### src/rtl/full_adder4_pkg.sv
// Shared constants for the registered ripple-carry adder.
package full_adder4_pkg;

   localparam int unsigned FA4_WIDTH = 4;

endpackage : full_adder4_pkg

### src/rtl/full_adder4_bit.sv
// One-bit full-adder cell; the building block of the ripple chain.
module full_adder_bit (
   input  logic a,
   input  logic b,
   input  logic c,
   output logic s,
   output logic co
);

   logic p;

   assign p  = a ^ b;
   assign s  = p ^ c;
   assign co = (a & b) | (c & p);

endmodule : full_adder_bit

### src/rtl/full_adder4.sv
// Registered WIDTH-bit ripple-carry adder with carry-out, signed overflow
// and a one-cycle valid qualifier.
module full_adder4
   import full_adder4_pkg::*;
#(
   parameter int unsigned WIDTH = FA4_WIDTH
) (
   input  logic             clk,
   input  logic             rst,
   input  logic             in_valid,
   input  logic [WIDTH-1:0] ain,
   input  logic [WIDTH-1:0] bin,
   input  logic             cin,
   output logic             out_valid,
   output logic [WIDTH-1:0] sum,
   output logic             cout,
   output logic             ovf
);

   logic [WIDTH:0]   carry_c;
   logic [WIDTH-1:0] sum_c;
   logic             ovf_c;

   logic             out_valid_q, out_valid_d;
   logic [WIDTH-1:0] sum_q, sum_d;
   logic             cout_q, cout_d;
   logic             ovf_q, ovf_d;

   assign carry_c[0] = cin;

   for (genvar i = 0; i < WIDTH; i++) begin : g_cell
      full_adder_bit u_cell (
         .a  (ain[i]),
         .b  (bin[i]),
         .c  (carry_c[i]),
         .s  (sum_c[i]),
         .co (carry_c[i+1])
      );
   end

   // Signed overflow: carry into the MSB cell disagrees with carry out of it.
   assign ovf_c = carry_c[WIDTH] ^ carry_c[WIDTH-1];

   always_comb begin
      out_valid_d = in_valid;
      sum_d       = sum_q;
      cout_d      = cout_q;
      ovf_d       = ovf_q;
      if (in_valid) begin
         sum_d  = sum_c;
         cout_d = carry_c[WIDTH];
         ovf_d  = ovf_c;
      end
   end

   always_ff @(posedge clk or posedge rst) begin
      if (rst) begin
         out_valid_q <= 1'b0;
         sum_q       <= '0;
         cout_q      <= 1'b0;
         ovf_q       <= 1'b0;
      end else begin
         out_valid_q <= out_valid_d;
         sum_q       <= sum_d;
         cout_q      <= cout_d;
         ovf_q       <= ovf_d;
      end
   end

   assign out_valid = out_valid_q;
   assign sum       = sum_q;
   assign cout      = cout_q;
   assign ovf       = ovf_q;

endmodule : full_adder4

### config.mk
export PLATFORM = asap7
export DESIGN_NAME = full_adder4
export DESIGN_NICKNAME = d
export VERILOG_FILES = /design/src/rtl/full_adder4_pkg.sv /design/src/rtl/full_adder4_bit.sv /design/src/rtl/full_adder4.sv
export SDC_FILE = /design/constraint.sdc
export NUM_CORES = 1
export LEC_CHECK = 0
export ABC_AREA = 0
export BUFFER_PORTS_ARGS = -buffer_cell BUFx2_ASAP7_75t_R
export CAP_MARGIN = 15
export CORE_AREA = 1 1 5.1 5.3
export CORNER = BC
export CTS_CLUSTER_DIAMETER = 50
export CTS_CLUSTER_SIZE = 40
export DETAILED_ROUTE_END_ITERATION = 7
export DIE_AREA = 0 0 6.1 6.3
export SLEW_MARGIN = 10
export SYNTH_ARGS = -nofsm -noshare
export SYNTH_HDL_FRONTEND = slang
export SYNTH_SLANG_ARGS = --single-unit
export TNS_END_PERCENT = 50
### constraint.sdc
# times in ps, capacitances in fF
create_clock -name clk -period 375 [get_ports clk]
set_input_delay 75 -clock clk [delete_from_list [all_inputs] [get_ports clk]]
set_output_delay 75 -clock clk [all_outputs]
set_load 5 [all_outputs]
==> results.json, run 1 <==
{
  "tightestPinTransition_ps": 42.5,
  "area_growth_syn_to_layout_pct": 46.7,
  "grt_max_degree": 15,
  "hold_depth": 2,
  "end_kind": "flip-flop",
  "ys_async_sr_fraction_pct": 100,
  "via_per_inst": 3.86,
  "nNetsFinal": 88,
  "ys_top_cells_by_area": "DFFASRHQNx1 (47%), FAx1 (14%), INVx1 (13%), OA21x2 (9.0%), NAND2x1 (7.7%)",
  "power_density_mw_per_mm2": 10300,
  "fin_crit_sh_pct": 61.6,
  "tritoncts": "built",
  "min-delay-start": "sum[3]",
  "fin_crit_ps": 231,
  "crit_type": "input port to flip-flop",
  "post-dp-hpwl_um": 80.1,
  "r2r_slack_ps": 294,
  "fp-row-count": 15,
  "reg2regPathDepth": 2,
  "avgSynthCellArea_um2": 0.129,
  "synth.distinct_cells": 10,
  "finish.utilization_pct": 50.8,
  "firstDrtPassIters": 2,
  "ir_drop_mv": 1.74,
  "synth_ff_type": "DFFASRHQNx1",
  "synth_top_cells_by_count": "INVx1 (17), DFFASRHQNx1 (7), NAND2x1 (5), OA21x2 (5), FAx1 (4)",
  "drt-initial-drc-count": 6,
  "outcome": "complete, no violations",
  "num_vias": 390,
  "port_buffers": 18,
  "htree_num_levels": 1,
  "finalPower_mw": 0.0859,
  "die_x_um": 6.10,
  "drv_cap": 0,
  "required_ps": 388,
  "grt_overflow": 0,
  "fin_setup_tns_ps": 0,
  "syn_area_um2": 5.69,
  "num_antenna_cells": 0,
  "p_int_mw": 0.0561,
  "final_antenna_net_count": 0,
  "slew_headroom_pct": 86.7,
  "ctsResizeCount": 0,
  "finalWeightedCongestion": 0.457,
  "ys_warn_count": 1,
  "timing.rr.start": "ovf",
  "drc_errors": 0,
  "io_pins": 19,
  "design_area_um2": 8.34,
  "power_switching_mw": 0.0298,
  "setup_violations": 0,
  "cts_inserted_buffers": 3,
  "swShare_pct": 34.7,
  "rsz0062_at_grt": "false",
  "setup_ws_ps": 144,
  "die_area_um2": 38.4,
  "yosys.area.top_type": "DFFASRHQNx1",
  "drv_slew": 0,
  "p_comb_share_pct": 36.9,
  "postCtsHoldBufs": 0,
  "netlist_instances": 44,
  "grt_pass1_vias": 410,
  "skew_ps": 0,
  "yosys_register_bits": 7,
  "grt_use_total_pct": 3.36,
  "insertion_delay_ps": 27,
  "dp.cells": 97,
  "clockBufferDepth": 2,
  "fin_hold_ws_ps": 48.6,
  "arrival_ps": 244,
  "postCtsSetupBuffers": 0,
  "power_frac_seq_pct": 35.3,
  "die_h_um": 6.30,
  "final_layout_size_suffix_gt1_share_pct": 39.4,
  "hp-class": "flip-flop to flip-flop",
  "routed_wl_um": 84,
  "post-synth-top-count-cell": "INVx1",
  "power.leakage_nw": 3.71,
  "clock_power_share_pct": 27.8,
  "start_util_pct": 34.7,
  "core_um2": 16.4,
  "reg2reg_to": "ovf",
  "dpl_cell_area_um2": 8.05,
  "path_max_fanout": 2,
  "grt_pass1_wl_um": 153,
  "min_to": "sum[3]",
  "dp_slack_ps": 115,
  "synth.top_cell.area_share_pct": 46.7,
  "fmax_mhz": 4330,
  "clkTransAtPathRegs_ps": 10,
  "wire_per_inst_um": 0.832,
  "finalHoldViolCount": 0,
  "yosysSeqAreaShare_pct": 46.7,
  "fin_cells": 101,
  "critical_path.startpoint_type": "input port",
  "ctsRootBufferMaster": "BUFx2",
  "cts.sinks": 7
}
## state kept, by name, indices dropped and copies added (netlist names)
signal and count:
out_valid 1, ovf 1, sum 4, cout 1
## cells in the final DEF, fill, tap and decap left out
| master | instances |
|---|---|
| BUFx2 | 22 |
| INVx1 | 17 |
| DFFASRHQNx1 | 7 |
| TIEHIx1 | 7 |
| NAND2x1 | 5 |
| OA21x2 | 5 |
| FAx1 | 4 |
| AND4x1 | 2 |
| NOR2x1 | 1 |
| OR3x2 | 1 |
## cells by family (layout without fill, tap and decap cells)
group                    after synthesis  in the layout  share of synthesized area (%)
AO/OA/AOI/OAI                          5              5                           8.97
adder cells (fa/ha/maj)                4              4                           14.4
buffers and inverters                 18             39                           14.6
flip-flops                             7              7                           46.7
other                                  1              7                          0.769
AND/OR/NAND/NOR                        9              9                           14.6
## power by group through the flow
stage | Clock [mW] | Sequential (mW) | Combinational, mW
3_5_place_dp | 0 | 0.0308 | 0.0320
5_1_grt | 0.0257 | 0.0305 | 0.0334
6_report | 0.0239 | 0.0303 | 0.0317
3_3_place_gp | 0 | 0.0308 | 0.0319
2_1_floorplan | 0 | 0.0307 | 0.0233
4_1_cts | 0.0243 | 0.0304 | 0.0321
## critical path, cell delays in order
cell and delay, ps:
BUFx2 13, FAx1 16, INVx1 12, FAx1 22
FAx1 23, INVx1 17, FAx1 31, INVx1 10
NAND2x1 8, OA21x2 17
## worst max path at each step
stage                   to  startpoint  slack, ps  cells after the start
floorplan           sum[3]      bin[0]        140                      9
global placement    sum[3]      bin[0]        119                     10
detailed placement  sum[3]      bin[0]        115                     10
CTS                 sum[3]      bin[0]        143                     10
global route        sum[3]      bin[0]        137                     10
finish              sum[3]      bin[0]        144                     10
## routing by layer
layer  up-vias  wire length, µm  track usage [%]
M5           0               17             5.33
M3          24               33             4.64
M2         189               23             5.94
M1         161                -                -
M6           0                0                0
M4          16               10             1.26
M7           -                0                0
## layout make-up
| class | instances | area (µm²) |
|---|---|---|
| Clock buffer | 4 | 0.292 |
| Fill cell | 105 | 8.06 |
| Inverter | 17 | 0.744 |
| Multi-Input combinational cell | 18 | 2.16 |
| Sequential cell | 7 | 2.65 |
| Tap cell | 30 | 0.875 |
| Tie cell | 7 | 0.306 |
| Timing Repair Buffer | 18 | 1.31 |
Power figures use the tool's default switching activity.
==> run 2, diff against run 1 <==
==> constraint.sdc (replaced) <==
# times in ps, capacitances in fF
create_clock -name clk -period 230 [get_ports clk]
set_input_delay 46 -clock clk [delete_from_list [all_inputs] [get_ports clk]]
set_output_delay 46 -clock clk [all_outputs]
set_load 5 [all_outputs]
==> run 2 against run 1 <==
Clock power grew 62%. Via count fell by 2.8%. Global-route usage decreased by 0.27 points. Clock skew stayed put. Total power rose by 63%. Cell count unchanged. Utilization is the same. Final area unchanged. Worst setup slack worse by 110 ps. Non-clock buffer count unchanged. Critical path type unchanged. Largest power group unchanged.
==> results.json, run 2 (synthesis results as in run 1) <==
{
  "grt_pass1_wl_um": 140,
  "fin_crit_ps": 201,
  "finalHoldViolCount": 0,
  "fp-row-count": 15,
  "power_density_mw_per_mm2": 16700,
  "largest_reg_flops": 4,
  "wire_per_inst_um": 0.812,
  "finalWeightedCongestion": 0.457,
  "die_x_um": 6.10,
  "io_pins": 19,
  "ctsRootBufferMaster": "BUFx2",
  "fin_setup_tns_ps": 0,
  "die_h_um": 6.30,
  "postCtsHoldBufs": 0,
  "r2r_slack_ps": 149,
  "cts.sinks": 7,
  "wl_m3_um": 32,
  "post-dp-hpwl_um": 79.6,
  "port_buffers": 18,
  "outcome": "complete, no violations",
  "multi_input_area_um2": 2.16,
  "fmax_mhz": 4980,
  "path_max_fanout": 2,
  "grt_overflow": 0,
  "hp-class": "input port to async pin",
  "clkTransAtPathRegs_ps": 10,
  "cp_slowest_cell": "FAx1",
  "drv_slew": 0,
  "slowest_delay_ps": 30,
  "num_antenna_cells": 0,
  "dpl_cell_area_um2": 8.05,
  "final_antenna_net_count": 0,
  "grt_pass1_vias": 404,
  "tightestPinTransition_ps": 42.6,
  "htree_num_levels": 1,
  "drv_cap": 0,
  "seqCellArea_um2": 2.65,
  "cp_cell_sequence": "BUFx2 > FAx1 > INVx1 > FAx1 > FAx1 > INVx1 > FAx1 > INVx1 > NAND2x1 > OA21x2",
  "num_vias": 379,
  "crit_type": "input port to flip-flop",
  "core_um2": 16.4,
  "drt-initial-drc-count": 5,
  "final_common_cell": "BUFx2",
  "wl_m2_um": 24,
  "crit_top_cell": "FAx1",
  "required_ps": 243,
  "design_area_um2": 8.34,
  "ctsResizeCount": 0,
  "fin_crit_sh_pct": 87.3,
  "drc_errors": 0,
  "area_growth_syn_to_layout_pct": 46.7,
  "setup_violations": 0,
  "critical_path.startpoint_type": "input port",
  "layout_common_cells": "BUFx2 (22), INVx1 (17), DFFASRHQNx1 (7), TIEHIx1 (7)",
  "via_per_inst": 3.75,
  "rsz0062_at_grt": "false",
  "cts_inserted_buffers": 3,
  "ir_drop_mv": 3.04,
  "postCtsSetupBuffers": 0,
  "insertion_delay_ps": 27,
  "fin_hold_ws_ps": 25.4,
  "end_kind": "flip-flop",
  "die_area_um2": 38.4,
  "nFillCells": 115,
  "wl_m4_um": 9,
  "routed_wl_um": 82,
  "grt_max_degree": 15,
  "clockBufferDepth": 2,
  "arrival_ps": 214,
  "skew_ps": 0,
  "power.leakage_nw": 3.71,
  "slew_headroom_pct": 86.7,
  "final_layout_size_suffix_gt1_share_pct": 39.4,
  "grt_use_total_pct": 3.09,
  "nNetsFinal": 88,
  "firstDrtPassIters": 2,
  "start_util_pct": 34.7,
  "tritoncts": "built"
}
## run 2: power by group
part	switching [mW]	internal (mW)	total [mW]
clock network	0.0157	0.0228	0.0386
registers	0.00212	0.0473	0.0494
logic	0.0304	0.0213	0.0517
## run 2: routing by layer
metal | vias to the layer above | share of wire [%] | global-route usage [%]
M7 | - | 0 | 0
M6 | 0 | 0 | 0
M5 | 0 | 20 | 5.22
M4 | 16 | 11 | 0.917
M3 | 24 | 39 | 4.31
M2 | 178 | 29 | 5.33
M1 | 161 | - | -
## run 2: final cells by class
cell class	instances	share of cell area, %
Clock buffer	4	3.50
Inverter	17	8.92
Multi-Input combinational cell	18	25.9
Sequential cell	7	31.8
Tap cell	30	10.5
Tie cell	7	3.67
Timing Repair Buffer	18	15.7
## run 2: final timing paths
kind	depth (start not counted)	endpoint	start
max	10	sum[3]	bin[0]
min	2	sum[1]	rst
max reg2reg	2	ovf	ovf
min reg2reg	2	cout	cout
max in group asynchronous	2	cout	rst
min in group clk	1	out_valid	in_valid
## run 2: per-stage QoR
stage	worst slack, ps	utilization (%)	power [mW]	std cells
5_1_grt	21.1	50.8	0.145	101
2_1_floorplan	23.6	-	0.0880	50
3_3_place_gp	1.44	49.1	0.102	97
6_report	29.1	50.8	0.140	101
4_1_cts	27.5	50.8	0.141	101
3_5_place_dp	-0.643	49.1	0.103	97
## run 2: worst max-delay path: cells and delay by family
family / cells / cell delay (ps)
simple gates: 1 / 8
fa+ha+maj: 4 / 90
buf+inv: 4 / 52
compound gates: 1 / 17
==> run 3, diff against run 2 <==
--- a/config.mk
+++ b/config.mk
@@ -14,6 +14,7 @@
 export CTS_CLUSTER_SIZE = 40
 export DETAILED_ROUTE_END_ITERATION = 7
 export DIE_AREA = 0 0 6.1 6.3
+export PLACE_DENSITY = 0.74
 export SLEW_MARGIN = 10
 export SYNTH_ARGS = -nofsm -noshare
 export SYNTH_HDL_FRONTEND = slang
==> run 3 against run 2 <==
Combinational power is essentially flat. Cell count is the same. Global-route usage increased by 0.36 points. Clock power grew 2%. Via count is 5.3% higher. Routed wire length grew 11%. Largest cell class unchanged. Largest power group unchanged.
==> results.json, run 3 (synthesis results as in run 1) <==
{
  "crit_buf_inv": 4,
  "routed_wl_um": 91,
  "htree_num_levels": 1,
  "io_pins": 19,
  "seqCellArea_um2": 2.65,
  "end_kind": "flip-flop",
  "finalPower_mw": 0.140,
  "power_switching_mw": 0.0490,
  "postCtsSetupBuffers": 0,
  "critical_path.startpoint_type": "input port",
  "fin_crit_sh_pct": 87.4,
  "core_um2": 16.4,
  "final_antenna_net_count": 0,
  "tightestPinTransition_ps": 42.3,
  "fp-row-count": 15,
  "port_buffers": 18,
  "ir_drop_mv": 3.71,
  "clockBufferDepth": 2,
  "final_common_cell": "BUFx2",
  "cp_cell_sequence": "BUFx2 > FAx1 > INVx1 > FAx1 > FAx1 > INVx1 > FAx1 > INVx1 > NAND2x1 > OA21x2",
  "arrival_ps": 214,
  "via_per_inst": 3.95,
  "slew_headroom_pct": 86.8,
  "grt_overflow": 0,
  "die_area_um2": 38.4,
  "start_util_pct": 34.7,
  "postCtsHoldBufs": 0,
  "cp_slowest_cell": "FAx1",
  "grt_use_total_pct": 3.45,
  "multi_input_area_um2": 2.16,
  "power_frac_seq_pct": 35.2,
  "die_h_um": 6.30,
  "nNetsFinal": 88,
  "ctsResizeCount": 0,
  "insertion_delay_ps": 27,
  "setup_violations": 0,
  "fin_crit_ps": 201,
  "p_int_mw": 0.0914,
  "num_vias": 399,
  "fin_setup_tns_ps": 0,
  "finalHoldViolCount": 0,
  "fin_hold_ws_ps": 25.3,
  "die_x_um": 6.10,
  "rsz0062_at_grt": "false",
  "cts_inserted_buffers": 3,
  "path_max_fanout": 2,
  "wire_per_inst_um": 0.901,
  "swShare_pct": 34.9,
  "power_density_mw_per_mm2": 16800,
  "grt_pass1_wl_um": 161,
  "fmax_mhz": 4970,
  "firstDrtPassIters": 2,
  "outcome": "complete, no violations",
  "largest_reg_flops": 4,
  "final_layout_size_suffix_gt1_share_pct": 39.4,
  "clock_power_share_pct": 27.9,
  "timing.critical_path.max_delay_family": "adder cells",
  "power.leakage_nw": 3.71,
  "p_comb_share_pct": 36.9,
  "cts.sinks": 7,
  "drv_cap": 0,
  "drc_errors": 0,
  "post-dp-hpwl_um": 84.1,
  "layout_common_cells": "BUFx2 (22), INVx1 (17), DFFASRHQNx1 (7), TIEHIx1 (7)",
  "finalWeightedCongestion": 0.457,
  "nFillCells": 101,
  "drt-initial-drc-count": 4,
  "skew_ps": 0,
  "crit_top_cell": "FAx1",
  "tritoncts": "built",
  "clkTransAtPathRegs_ps": 10,
  "slowest_delay_ps": 30,
  "num_antenna_cells": 0,
  "grt_pass1_vias": 438,
  "drv_slew": 0,
  "ctsRootBufferMaster": "BUFx2",
  "grt_max_degree": 15,
  "hp-class": "input port to async pin",
  "area_growth_syn_to_layout_pct": 46.7,
  "required_ps": 243,
  "crit_type": "input port to flip-flop",
  "finish.utilization_pct": 50.8
}
-- run 3: worst paths after layout --
| check | startpoint | to | slack (ps) | cells past startpoint |
|---|---|---|---|---|
| max | bin[0] | sum[3] | 29 | 10 |
| min | rst | out_valid | 25 | 2 |
| max reg2reg | ovf | ovf | 148 | 2 |
| min reg2reg | sum[3] | sum[3] | 49 | 2 |
| max in group asynchronous | rst | cout | 196 | 2 |
| min in group clk | in_valid | out_valid | 32 | 1 |
-- run 3: per-layer routing --
metal / global-route usage [%] / vias to the layer above / routed length (µm)
M2: 5.52 / 190 / 18
M7: 0 / - / 0
M1: - / 161 / -
M3: 6.35 / 34 / 44
M5: 4.13 / 0 / 12
M4: 1.15 / 14 / 14
M6: 0 / 0 / 0
-- run 3: power groups by stage --
stage / Sequential (mW) / Clock (mW) / Combinational (mW)
after floorplan: 0.0500 / 0 / 0.0380
after global placement: 0.0501 / 0 / 0.0519
after detailed placement: 0.0503 / 0 / 0.0524
after CTS: 0.0495 / 0.0393 / 0.0525
after global routing: 0.0497 / 0.0414 / 0.0546
final: 0.0494 / 0.0392 / 0.0518
-- run 3: worst register-to-register path, stage by stage, from the launching register on --
cell	delay [ps]
DFFASRHQNx1	44
NOR2x1	9
OR3x2	25
-- run 3: through the flow --
step	std cells	setup slack (ps)	cell area, µm²
floorplan	50	23.6	5.95
global placement	97	0.495	8.05
detailed placement	97	-1.78	8.05
CTS	101	26.1	8.34
global route	101	19.8	8.34
finish	101	28.9	8.34
-- run 3: area by class of cell --
type | instances | share of cell area [%]
tie cells | 7 | 3.67
inverters | 17 | 8.92
flip-flops and latches | 7 | 31.8
multi-input cells | 18 | 25.9
repair buffers | 18 | 15.7
well taps | 30 | 10.5
clock buffers | 4 | 3.50
